**config.mk**
```make
export PLATFORM = asap7
export DESIGN_NAME = vga_timing_rx
export DESIGN_NICKNAME = d
export VERILOG_FILES = /design/src/rtl/vga_timing_rx.sv
export SDC_FILE = /design/constraint.sdc
export NUM_CORES = 1
export LEC_CHECK = 0
export BUFFER_PORTS_ARGS = -buffer_cell BUFx2_ASAP7_75t_R
export CAP_MARGIN = 20
export CORE_MARGIN = 2
export CORE_UTILIZATION = 62
export CORNER = BC
export CTS_CLUSTER_DIAMETER = 15
export DETAILED_ROUTE_END_ITERATION = 6
export PLACE_DENSITY = 0.94
export SKIP_CTS_REPAIR_TIMING = 1
export SLEW_MARGIN = 0
export SYNTH_ARGS = -nofsm -noshare
export SYNTH_HDL_FRONTEND = slang
export SYNTH_SLANG_ARGS = --single-unit
```
**constraint.sdc**
```tcl
# times in ps, capacitances in fF
create_clock -name i_clk -period 520 [get_ports i_clk]
set_clock_uncertainty 20 [all_clocks]
set_input_delay 78 -clock i_clk [delete_from_list [all_inputs] [get_ports i_clk]]
set_output_delay 78 -clock i_clk [all_outputs]
set_load 5 [all_outputs]
```
**src/rtl/vga_timing_rx.sv**
```systemverilog
// rtl/vga_timing_rx.sv - VGA timing receiver: pixel coordinates, line/frame measurement, lock FSM
module vga_timing_rx #(
  parameter int H_TOTAL     = 800,
  parameter int V_TOTAL     = 525,
  parameter int H_ACTIVE    = 640,
  parameter int V_ACTIVE    = 480,
  parameter int LOCK_FRAMES = 2
) (
  input  logic        i_clk,
  input  logic        i_rst,
  input  logic        i_hsync,
  input  logic        i_vsync,
  input  logic        i_en,
  input  logic [11:0] i_rgb,
  output logic [9:0]  o_x,
  output logic [9:0]  o_y,
  output logic        o_pix_valid,
  output logic [11:0] o_pix_rgb,
  output logic        o_frame_start,
  output logic [10:0] o_h_meas,
  output logic [10:0] o_v_meas,
  output logic        o_locked,
  output logic        o_err
);

  localparam logic [10:0] LP_H_TOTAL  = 11'(H_TOTAL);
  localparam logic [10:0] LP_V_TOTAL  = 11'(V_TOTAL);
  localparam logic [9:0]  LP_H_ACTIVE = 10'(H_ACTIVE);
  localparam logic [9:0]  LP_V_ACTIVE = 10'(V_ACTIVE);
  localparam logic [3:0]  LP_LOCK     = 4'(LOCK_FRAMES);
  localparam logic [10:0] LP_CNT_MAX  = 11'h7FF;
  localparam logic [9:0]  LP_POS_MAX  = 10'h3FF;

  typedef enum logic [1:0] {
    ST_SEARCH = 2'd0,
    ST_CHECK  = 2'd1,
    ST_LOCKED = 2'd2
  } state_t;

  // input stage and sync history
  logic        r_s1_hs;
  logic        r_s1_vs;
  logic        r_s1_en;
  logic [11:0] r_s1_rgb;
  logic        r_p_hs;
  logic        r_p_vs;

  // measurement counters
  logic [10:0] r_hcnt;
  logic [10:0] r_vcnt;
  logic [10:0] r_h_meas;
  logic [10:0] r_v_meas;
  logic        r_frame_start;

  // active-pixel tracking
  logic [9:0]  r_xcnt;
  logic [9:0]  r_lines_act;
  logic        r_line_has_en;

  // pixel output registers
  logic [9:0]  r_x;
  logic [9:0]  r_y;
  logic        r_pix_valid;
  logic [11:0] r_pix_rgb;

  // line-check bookkeeping and lock FSM
  logic        r_seen_hs;
  logic        r_any_bad;
  state_t      r_state;
  logic [3:0]  r_good_cnt;
  logic        r_locked;
  logic        r_err;

  logic        w_hs_fall;
  logic        w_vs_fall;
  logic [10:0] w_hcnt_p1;
  logic [9:0]  w_x_cur;
  logic [9:0]  w_x_next;
  logic [9:0]  w_lines_eff;
  logic [9:0]  w_y_cur;
  logic        w_bad_line;
  logic        w_bad_frame;

  // edge detection, saturating increments, and the line/frame verdicts
  always_comb begin
    w_hs_fall   = r_p_hs & ~r_s1_hs;
    w_vs_fall   = r_p_vs & ~r_s1_vs;
    w_hcnt_p1   = (r_hcnt == LP_CNT_MAX) ? LP_CNT_MAX : r_hcnt + 11'd1;
    // x of the pixel in S1: a hsync edge restarts the column count
    w_x_cur     = w_hs_fall ? 10'd0 : r_xcnt;
    w_x_next    = (r_s1_en && (w_x_cur != LP_POS_MAX)) ? w_x_cur + 10'd1 : w_x_cur;
    // the line terminated by this hsync edge counts if it carried any en
    w_lines_eff = (w_hs_fall && r_line_has_en && (r_lines_act != LP_POS_MAX))
                  ? r_lines_act + 10'd1 : r_lines_act;
    w_y_cur     = w_vs_fall ? 10'd0 : w_lines_eff;
    // the first hsync edge after reset ends a partial line and is not judged
    w_bad_line  = w_hs_fall && r_seen_hs &&
                  ((w_hcnt_p1 != LP_H_TOTAL) ||
                   ((r_xcnt != 10'd0) && (r_xcnt != LP_H_ACTIVE)));
    w_bad_frame = (r_vcnt != LP_V_TOTAL) || (w_lines_eff != LP_V_ACTIVE) ||
                  r_any_bad || w_bad_line;
  end

  // register the raw inputs once and keep the previous sync levels
  always_ff @(posedge i_clk) begin
    if (i_rst) begin
      r_s1_hs  <= 1'b1;
      r_s1_vs  <= 1'b1;
      r_s1_en  <= 1'b0;
      r_s1_rgb <= 12'd0;
      r_p_hs   <= 1'b1;
      r_p_vs   <= 1'b1;
    end else begin
      r_s1_hs  <= i_hsync;
      r_s1_vs  <= i_vsync;
      r_s1_en  <= i_en;
      r_s1_rgb <= i_rgb;
      r_p_hs   <= r_s1_hs;
      r_p_vs   <= r_s1_vs;
    end
  end

  // clocks per line: saturating counter captured at each hsync edge
  always_ff @(posedge i_clk) begin
    if (i_rst) begin
      r_hcnt   <= 11'd0;
      r_h_meas <= 11'd0;
    end else if (w_hs_fall) begin
      r_h_meas <= w_hcnt_p1;
      r_hcnt   <= 11'd0;
    end else if (r_hcnt != LP_CNT_MAX) begin
      r_hcnt   <= r_hcnt + 11'd1;
    end
  end

  // lines per frame: vsync edge wins over a coincident hsync edge
  always_ff @(posedge i_clk) begin
    if (i_rst) begin
      r_vcnt        <= 11'd0;
      r_v_meas      <= 11'd0;
      r_frame_start <= 1'b0;
    end else begin
      r_frame_start <= w_vs_fall;
      if (w_vs_fall) begin
        r_v_meas <= r_vcnt;
        r_vcnt   <= 11'd0;
      end else if (w_hs_fall && (r_vcnt != LP_CNT_MAX)) begin
        r_vcnt   <= r_vcnt + 11'd1;
      end
    end
  end

  // column and active-line tracking for coordinate recovery
  always_ff @(posedge i_clk) begin
    if (i_rst) begin
      r_xcnt        <= 10'd0;
      r_lines_act   <= 10'd0;
      r_line_has_en <= 1'b0;
    end else begin
      r_xcnt <= w_x_next;
      if (w_hs_fall || w_vs_fall) begin
        r_lines_act <= w_y_cur;
      end
      if (w_hs_fall) begin
        r_line_has_en <= r_s1_en;
      end else begin
        r_line_has_en <= r_line_has_en | r_s1_en;
      end
    end
  end

  // pixel output stage: second register after the input stage
  always_ff @(posedge i_clk) begin
    if (i_rst) begin
      r_pix_valid <= 1'b0;
      r_pix_rgb   <= 12'd0;
      r_x         <= 10'd0;
      r_y         <= 10'd0;
    end else begin
      r_pix_valid <= r_s1_en;
      r_pix_rgb   <= r_s1_rgb;
      r_x         <= w_x_cur;
      r_y         <= w_y_cur;
    end
  end

  // remember whether a full line was seen and whether any line of this frame was bad
  always_ff @(posedge i_clk) begin
    if (i_rst) begin
      r_seen_hs <= 1'b0;
      r_any_bad <= 1'b0;
    end else begin
      if (w_hs_fall) begin
        r_seen_hs <= 1'b1;
      end
      if (w_vs_fall) begin
        r_any_bad <= 1'b0;
      end else if (w_bad_line) begin
        r_any_bad <= 1'b1;
      end
    end
  end

  // lock FSM: search for a frame boundary, count good frames, drop lock on any violation
  always_ff @(posedge i_clk) begin
    if (i_rst) begin
      r_state    <= ST_SEARCH;
      r_good_cnt <= 4'd0;
      r_locked   <= 1'b0;
      r_err      <= 1'b0;
    end else begin
      r_err <= 1'b0;
      case (r_state)
        ST_SEARCH: begin
          if (w_vs_fall) begin
            r_state    <= ST_CHECK;
            r_good_cnt <= 4'd0;
          end
        end
        ST_CHECK: begin
          if (w_vs_fall) begin
            if (w_bad_frame) begin
              r_good_cnt <= 4'd0;
            end else begin
              r_good_cnt <= r_good_cnt + 4'd1;
              if ((r_good_cnt + 4'd1) == LP_LOCK) begin
                r_state  <= ST_LOCKED;
                r_locked <= 1'b1;
              end
            end
          end
        end
        ST_LOCKED: begin
          // a bad line and a bad frame in the same cycle still give a single pulse
          if (w_bad_line || (w_vs_fall && w_bad_frame)) begin
            r_err      <= 1'b1;
            r_locked   <= 1'b0;
            r_good_cnt <= 4'd0;
            r_state    <= ST_SEARCH;
          end
        end
        default: begin
          r_state  <= ST_SEARCH;
          r_locked <= 1'b0;
        end
      endcase
    end
  end

  assign o_x           = r_x;
  assign o_y           = r_y;
  assign o_pix_valid   = r_pix_valid;
  assign o_pix_rgb     = r_pix_rgb;
  assign o_frame_start = r_frame_start;
  assign o_h_meas      = r_h_meas;
  assign o_v_meas      = r_v_meas;
  assign o_locked      = r_locked;
  assign o_err         = r_err;

endmodule
```
---- Word-level counts from Yosys, hierarchy flattened ----
Index checks and enable logic that the tools add are counted.
storage, ports and cells
  register bits ........................... 126
  input bits .............................. 17
  output and inout port bits .............. 58
  word-level logic and storage cells ...... 99
cells by class
  $add $sub $neg .......................... 5
  equal/unequal tests ..................... 17
  muxes and demuxes ....................... 23
  bitwise operators ....................... 7
  reductions and logical operators ........ 23
operator list
  operator                                         number
  2-to-1 mux 10 bit                                4
  != test 10 bit, second input constant            3
  adder 11 x 1 -> 11 bit, second input constant    2
  != test 11 x 10 -> 1 bit, second input constant  2
  != test 11 bit, second input constant            2
  adder 10 x 1 -> 10 bit, second input constant    2
  2-to-1 mux 4 bit                                 4
  case mux 4 bit (3 select lines)                  1
  == test 11 bit, second input constant            1
  2-to-1 mux 11 bit                                1
  2-to-1 mux 2 bit                                 5
  != test 10 x 9 -> 1 bit, second input constant   1
  != test 2 bit, second input constant             5
  AND reduction 5 bit                              2
  nonzero test 10 bit                              1
  logical AND 1 bit                                8
  logical OR 1 bit                                 6
  2-to-1 mux 1 bit                                 6
  case mux 2 bit (3 select lines)                  1
  OR reduction 2 bit                               3
  adder 4 x 1 -> 4 bit, second input constant      1
  == test 4 x 2 -> 1 bit, second input constant    1
  inverter 1 bit                                   4
  AND reduction 4 bit                              1
  7 further kinds                                  8

---- Longest topological paths before layout ----
Gate-level depths: netlist of run 1.
  word-level depth ........................ 13
  depth in mapped cells ................... 9
  depth with buffers taken out ............ 7

---- Worst setup path before layout of run 1 ----
No wires, ideal clock.
  path kind ............................... register to register
  from .................................... register r_lines_act[0]
  to ...................................... register r_state[1]
  setup time .............................. 14.0 ps
  arrival time ............................ 267.3 ps
  required time ........................... 486.0 ps
  path slack .............................. 218.7 ps
  stages on the path, launching flop included .. 9
  path buffers ............................ 1
  clock period less this slack ............ 301.3 ps
  cell sequence ........................... DFFHQNx1 OR5x1 OR4x1 BUFx6f OA21x2 OR5x1 OR4x1 OR5x1 AOI21x1
between the ends
  cells in the longest elaborated chain, start to end .. 11
  elaborated cells on any way between the ends .. 13
  those cells by class .................... add/sub (1); eq/ne (4); mux (1); reduce/logical (7)
ends and longest elaborated chain
  element                                                         line  source
  start, declared                                                 57    logic [9:0] r_lines_act;
  start signal, assigned                                          162   r_lines_act <= w_y_cur;
  branches (longest 2 deep; another with adder 10 x 1 -> 10 bit)  n/a
  2-to-1 mux 10 bit *                                             94    ? r_lines_act + 10'd1 : r_lines_act;
  != test 10 x 9 -> 1 bit *                                       100   w_bad_frame = (r_vcnt != LP_V_TOTAL) || (w_lines_eff != LP_V_ACTIVE) ||
  logical OR 1 bit * (2 in series)                                100
  logical OR 1 bit *                                              101   r_any_bad || w_bad_line;
  logical AND 1 bit                                               235   if (w_bad_line || (w_vs_fall && w_bad_frame)) begin
  logical OR 1 bit                                                235
  != test 2 bit (no line)                                         n/a
  AND reduction 5 bit (no line) *                                 n/a
  end signal, assigned                                            227   r_state <= ST_LOCKED;
  end signal, assigned                                            239   r_state <= ST_SEARCH;
  end signal, assigned                                            243   r_state <= ST_SEARCH;
  end, declared                                                   69    state_t r_state;
Every way passes the cells marked *.
A chain may end at the register's enable or synchronous reset.

---- Worst setup path in the final report of run 1 ----
  from .................................... register r_s1_hs
  to ...................................... register r_state[1]
between the ends
  cells in the longest elaborated chain, start to end .. 13
  elaborated cells on any way between the ends .. 16
  those cells by class .................... eq/ne (3); mux (1); bitwise (2); reduce/logical (10)
ends and longest elaborated chain
  element                          line  source
  start, declared                  41    logic r_s1_hs;
  start signal, assigned           114   r_s1_hs <= i_hsync;
  inverter 1 bit *                 86    w_hs_fall = r_p_hs & ~r_s1_hs;
  AND 1 bit *                      86
  logical AND 1 bit (2 in series)  93    w_lines_eff = (w_hs_fall && r_line_has_en && (r_lines_act != LP_POS_MAX))
  2-to-1 mux 10 bit                94
  != test 10 x 9 -> 1 bit          100
  logical OR 1 bit (2 in series)   100
  logical OR 1 bit                 101
  logical AND 1 bit                235
  logical OR 1 bit                 235
  != test 2 bit (no line)          n/a
  AND reduction 5 bit (no line) *  n/a
Mark *: on every way between the ends. The rest lies on a longest branch, timed or not.

==> reports/summary.md, run 1 <==
## Logic synthesis
* post-synthesis register bit count: 126
* dominant combinational cell family by area after synthesis: simple AND/OR/NAND/NOR gates
* nets in the synthesized netlist: 563
* top flip-flop cell by instance count after synthesis: DFFHQNx1_ASAP7_75t_R
* asr flop ratio synth: 0%
* Area contributors post-synth: DFFHQNx1_ASAP7_75t_R (49%), AND2x2_ASAP7_75t_R (5.2%), INVx1_ASAP7_75t_R (5.0%)
* area fraction in and, or, nand and nor cells after synthesis: 25.3%
* cell area after technology mapping: 75.5 um2
* biggest area consumer among synthesized cells: DFFHQNx1_ASAP7_75t_R
* area share of fa/ha/maj cells after synthesis: 0%
* number of distinct library cells after synthesis: 37
* synthesized netlist cell count: 546
* share of the synthesized area in the top cell type: 48.7%
* Ys Warns: 1
* Seq/Total Area, Yosys: 48.7%
* compound-gate portion of the synthesized area: 15.0%
* xor/xnor share of the synthesized area: 3.19%
* syn_area_per_cell: 0.138 um2

## Die
* Top-Level Pins: 75
* Placeable Area: 118 um2
* Die Outline Area: 226 um2
* Initial Util: 63.7%
* overall die width: 15.0 um
* num rows: 40
* die height: 15.0 um

## Timing
* worst slew pin tran: 188 ps
* Max Transition Viols Final: 0
* count of final hold-check violations: 0
* maximum frequency from static timing analysis: 2790 MHz
* Setup WS post-layout: 162 ps
* Tcrit/Tclk final: 68.9%
* RSZ-0062 raised after global routing: false
* Final setup violation count: 0
* Total Neg Setup Slack: 0 ps
* shortest period the worst path allows: 358 ps
* headroom to the max-slew limit: 41.3%

## Run
* Max-Cap Viols: 0

## Worst setup path
* worst path bufs/invs: 1
* Max FO, Critical Path: 17
* data required time at the worst endpoint: 548 ps
* Setup CP Type: flop to flop
* sequence of cells on the critical path: INVx1 > OR4x1 > OA211x2 > OR5x1 > OR4x1 > OR5x1 > AOI21x1
* critical path capture point type: flop
* cell with the biggest individual delay on the critical path: DFFHQNx1_ASAP7_75t_R
* delay of the slowest cell on the worst path: 81 ps
* Top Family by Delay on Critical Path: simple AND/OR/NAND/NOR gates
* critical path data arrival time: 386 ps
* crit start category: flop

## Outcome
* result of the run: finished, final reports clean

## Placement
* Setup Slack @ Placement: 169 ps
* number of port buffers: 74
* total placed instance area: 81.0 um2
* HPWL after detailed placement: 956 um
* Cells after DPL: 672
* weighted congestion reported at the end of routability-driven placement: 0.564

## Finish
* most common cell after layout, fill and taps aside: DFFHQNx1_ASAP7_75t_R
* final design area excluding fillers: 87.3 um2
* number of filler instances in the final layout: 558
* fraction of layout instances using a drive strength above 1: 34.0%
* final net count: 628
* Finished Layout Cells: 704
* share of the core filled with cells in the final layout: 73.8%
* number of inserted diodes: 0
* Area growth, synth to finish: 15.7%
* commonest non-fill, non-tap cells in the layout: DFFHQNx1_ASAP7_75t_R (126), INVx1_ASAP7_75t_R (86), BUFx2_ASAP7_75t_R (75), AND2x2_ASAP7_75t_R (45), NOR2x1_ASAP7_75t_R (39)

## Power
* pwr/cell area: 10300 nW/um2
* static leakage power: 54.5 nW
* Worst VDD drop: 6.85 mV

## Clock network
* CTS max path bufs: 2
* clock tree from TritonCTS: built
* clock slew seen by the registers of the worst setup and hold paths: 12 ps
* level count of the clock H-tree: 4
* insertion delay of the later-clocked pin in the worst-skew pair: 63 ps
* sinks on the clock net: 126
* Inserted Clock Buffers: 17
* clock root buffer master: BUFx4_ASAP7_75t_R

## GRT
* pin count of the biggest net entering global routing: 29
* Total GRT Usage: 7.05%
* number of global-route vias before repair: 4535
* global-route wire length before repair: 2120 um
* Remaining Overflow, GRT: 0

## Detailed routing
* WL per Instance: 1.84 um
* number of vias after detailed routing: 4718
* drt total wl: 1300 um
* Post-DRT Antenna Nets: 0
* detailed-router iteration count before antenna repair: 4
* post-route DRC violation count: 0
* Vias per Instance: 6.70
* First DRT Iteration DRCs: 159

## Worst hold path
* path type of the worst min-delay path: input port to flop

==> cells by family (layout without fill, tap and decap cells) <==
logic type      after synthesis  in the layout
xor+xnor                     15             15
buf+inv                     114            192
simple gates                202            202
flops                       126            126
compound gates               89             89
==> state kept, by name (all words and copies together) (netlist names), 2 cells and up <==
| register | flops |
|---|---|
| o_pix_rgb | 12 |
| r_s1_rgb | 12 |
| o_h_meas | 11 |
| o_v_meas | 11 |
| r_hcnt | 11 |
| r_vcnt | 11 |
| o_x | 10 |
| o_y | 10 |
| r_lines_act | 10 |
| r_xcnt | 10 |
| r_good_cnt | 4 |
| r_state | 2 |
==> power breakdown <==
part | leakage (nW) | switching [mW] | internal [mW] | total, mW
sequential | 20.5 | 0.00652 | 0.373 | 0.380
combinational | 27.9 | 0.0241 | 0.0164 | 0.0406
clock | 6.04 | 0.162 | 0.321 | 0.483
total | 54.5 | 0.193 | 0.711 | 0.904
==> per-stage QoR <==
step	total power, mW	hold WS (ps)
finish	0.904	6.59
global route	0.920	4.06
CTS	0.906	7.06
detailed placement	0.431	13.1
global placement	0.430	12.9
floorplan	0.425	12.8
==> metal layers <==
metal | global-route usage (%) | wire (um) | part of all wire, %
M7 | 0 | 0 | 0
M2 | 14.5 | 468 | 36
M3 | 14.1 | 645 | 50
M4 | 3.24 | 126 | 9.7
M5 | 2.64 | 57 | 4.4
M6 | 0 | 0 | 0
==> area by class of cell <==
cell class,instances,area [um2],area share [%]
clock buffer,25,5.69,6.51
inverter,86,3.76,4.31
sequential,126,36.7,42.1
clock inverter,7,0.656,0.751
tap,80,2.33,2.67
timing repair buffer,74,5.39,6.18
multi-input combinational,306,32.8,37.5
==> path summary, 6_finish.rpt <==
kind	to	cells after the start	startpoint	slack, ps
worst min register to register	o_pix_rgb[5]$_SDFF_PP0_	1	r_s1_rgb[5]$_SDFF_PP0_	12
worst max register to register	r_state[1]$_SDFFE_PP0P_	7	r_s1_hs$_SDFF_PP1_	162
worst min-delay path	r_s1_rgb[3]$_SDFF_PP0_	2	i_rgb[3]	7
worst max-delay path	r_state[1]$_SDFFE_PP0P_	7	r_s1_hs$_SDFF_PP1_	162
==> Yosys cell counts, drive strengths merged, types with 2 or more instances <==
cell type,count
OA22,4
OAI22,16
AO221,3
OA21,7
AND2,45
OA211,3
XOR2,11
AO22,6
OR2,19
AO21,16
OR3,20
NOR2,39
OR5,11
AND4,3
BUF,28
AOI211,3
NOR3,4
AOI21,10
AO31,3
AND3,19
XNOR2,4
INV,86
DFFHQN,126
NAND3,3
OAI21,15
OR4,14
NAND2,24
OA31,2
(Power assumes the default switching activity.)
==> run 2, diff against run 1 <==
CORE_UTILIZATION = 58   (was 62)
PLACE_DENSITY = 0.89   (was 0.94)
clock period = 340 ps   (was 520 ps; I/O delays follow)
==> reports/summary.md, run 2 (same netlist as run 1, synthesis figures left out) <==
## Power
* Clk pwr share: 49.7%
* share of total power consumed by net switching: 22.8%
* static leakage power: 55.5 nW
* power spent charging and discharging nets: 0.295 mW
* part of the power in combinational logic: 5.6%
* total internal power: 1.00 mW
* Worst VDD drop: 4.80 mV
* pwr/cell area: 14500 nW/um2
* total power: 1.30 mW
* fraction of power consumed by sequential logic: 44.7%

## Placement
* weighted congestion reported at the end of routability-driven placement: 0.574
* HPWL after detailed placement: 991 um
* number of port buffers: 74
* Setup Slack @ Placement: 21.0 ps
* total placed instance area: 81.7 um2

## GRT
* global-route wire length before repair: 2160 um
* number of global-route vias before repair: 4507
* pin count of the biggest net entering global routing: 29
* Remaining Overflow, GRT: 0
* Total GRT Usage: 6.92%

## Clock network
* insertion delay of the later-clocked pin in the worst-skew pair: 63 ps
* CTS max path bufs: 2
* clock root buffer master: BUFx4_ASAP7_75t_R
* sinks on the clock net: 126
* clock tree from TritonCTS: built
* level count of the clock H-tree: 4
* Inserted Clock Buffers: 17
* clock slew seen by the registers of the worst setup and hold paths: 11 ps

## Run
* Max-Cap Viols: 0

## Worst hold path
* depth of the worst hold-timing path: 2
* startpoint of the most critical hold path: i_rst
* path type of the worst min-delay path: input port to flop
* Min-Delay Endpoint: r_state[1]$_SDFFE_PP0P_

## Detailed routing
* drt total wl: 1350 um
* First DRT Iteration DRCs: 107
* number of vias after detailed routing: 4842
* post-route DRC violation count: 0
* Vias per Instance: 6.52
* WL per Instance: 1.81 um
* detailed-router iteration count before antenna repair: 4
* Post-DRT Antenna Nets: 0

## Finish
* share of the core filled with cells in the final layout: 71.2%
* number of filler instances in the final layout: 583
* final design area excluding fillers: 89.3 um2
* commonest non-fill, non-tap cells in the layout: DFFHQNx1_ASAP7_75t_R (126), BUFx2_ASAP7_75t_R (105), INVx1_ASAP7_75t_R (86), AND2x2_ASAP7_75t_R (45), NOR2x1_ASAP7_75t_R (39)
* most common cell after layout, fill and taps aside: DFFHQNx1_ASAP7_75t_R
* fraction of layout instances using a drive strength above 1: 37.7%
* Area growth, synth to finish: 18.4%
* number of inserted diodes: 0
* final net count: 665

## Die
* num rows: 41
* Die Outline Area: 237 um2
* overall die width: 15.4 um
* Top-Level Pins: 75
* Initial Util: 60.1%
* die height: 15.4 um
* Placeable Area: 126 um2

## Timing
* headroom to the max-slew limit: 58.4%
* count of final hold-check violations: 0
* worst slew pin tran: 133 ps
* Total Neg Setup Slack: 0 ps
* shortest period the worst path allows: 326 ps
* maximum frequency from static timing analysis: 3070 MHz
* Setup WS post-layout: 13.7 ps
* Tcrit/Tclk final: 96.0%
* RSZ-0062 raised after global routing: false
* Final setup violation count: 0
* Max Transition Viols Final: 0

## Worst setup path
* critical path capture point type: flop
* crit start category: flop
* data required time at the worst endpoint: 367 ps
* Setup CP Type: flop to flop
* Crit Reg-Reg Startpoint: r_lines_act[1]$_SDFFE_PP0P_
* Max FO, Critical Path: 6
* worst r2r path cells: 7
* critical path data arrival time: 353 ps
* endpoint of the worst register-to-register path: r_state[1]$_SDFFE_PP0P_
* reg-to-reg slack, setup: 14 ps

## Outcome
* result of the run: finished, final reports clean

==> run 2: final cells by class <==
class                           count  area, um2  share of cell area (%)
Clock buffer                       22       4.58                    5.12
Clock inverter                     10      0.889                   0.996
Inverter                           86       3.76                    4.21
Multi-Input combinational cell    306       32.8                    36.7
Sequential cell                   126       36.7                    41.1
Tap cell                           82       2.39                    2.68
Timing Repair Buffer              111       8.19                    9.17
==> run 2: power by group through the flow <==
stage / clock, mW / sequential [mW] / combinational, mW
2_1_floorplan: 0 / 0.593 / 0.0560
6_report: 0.644 / 0.579 / 0.0729
4_1_cts: 0.651 / 0.579 / 0.0656
5_1_grt: 0.670 / 0.579 / 0.0765
3_5_place_dp: 0 / 0.596 / 0.0653
3_3_place_gp: 0 / 0.595 / 0.0644
==> run 2: how the worst max path moves through the flow <==
stage	start	endpoint	slack, ps	depth (start not counted)
final	r_lines_act[1]$_SDFFE_PP0P_	r_state[1]$_SDFFE_PP0P_	14	7
after global routing	r_lines_act[1]$_SDFFE_PP0P_	r_state[1]$_SDFFE_PP0P_	11	7
after CTS	r_lines_act[1]$_SDFFE_PP0P_	r_state[1]$_SDFFE_PP0P_	18	7
after detailed placement	r_lines_act[1]$_SDFFE_PP0P_	r_good_cnt[3]$_SDFFE_PP0P_	21	7
after global placement	r_lines_act[1]$_SDFFE_PP0P_	r_good_cnt[3]$_SDFFE_PP0P_	27	7
after floorplan	r_lines_act[0]$_SDFFE_PP0P_	r_state[1]$_SDFFE_PP0P_	39	8
==> run 2: routing by layer <==
| layer | wire length [um] | GRT usage (%) | up-vias |
|---|---|---|---|
| M7 | 0 | 0 | - |
| M2 | 497 | 14.2 | 2544 |
| M3 | 683 | 13.7 | 246 |
| M4 | 112 | 3.56 | 64 |
| M6 | 0 | 0 | 0 |
| M5 | 52 | 2.48 | 0 |
| M1 | - | - | 1988 |
==> run 2: worst max-delay path, stage by stage, from the launching register on <==
cell and delay, ps:
DFFHQNx1_ASAP7_75t_R 48, OR5x1_ASAP7_75t_R 42, OR4x1_ASAP7_75t_R 47, OA211x2_ASAP7_75t_R 35, OR5x1_ASAP7_75t_R 43, OR4x1_ASAP7_75t_R 29, OR5x1_ASAP7_75t_R 35, AOI21x1_ASAP7_75t_R 10
==> run 2: per-stage QoR <==
stage | instances | hold slack, ps
floorplan | 546 | 12.8
global placement | 681 | 12.9
detailed placement | 681 | 13.1
CTS | 713 | -21.3
global route | 743 | 1.45
finish | 743 | 4.77
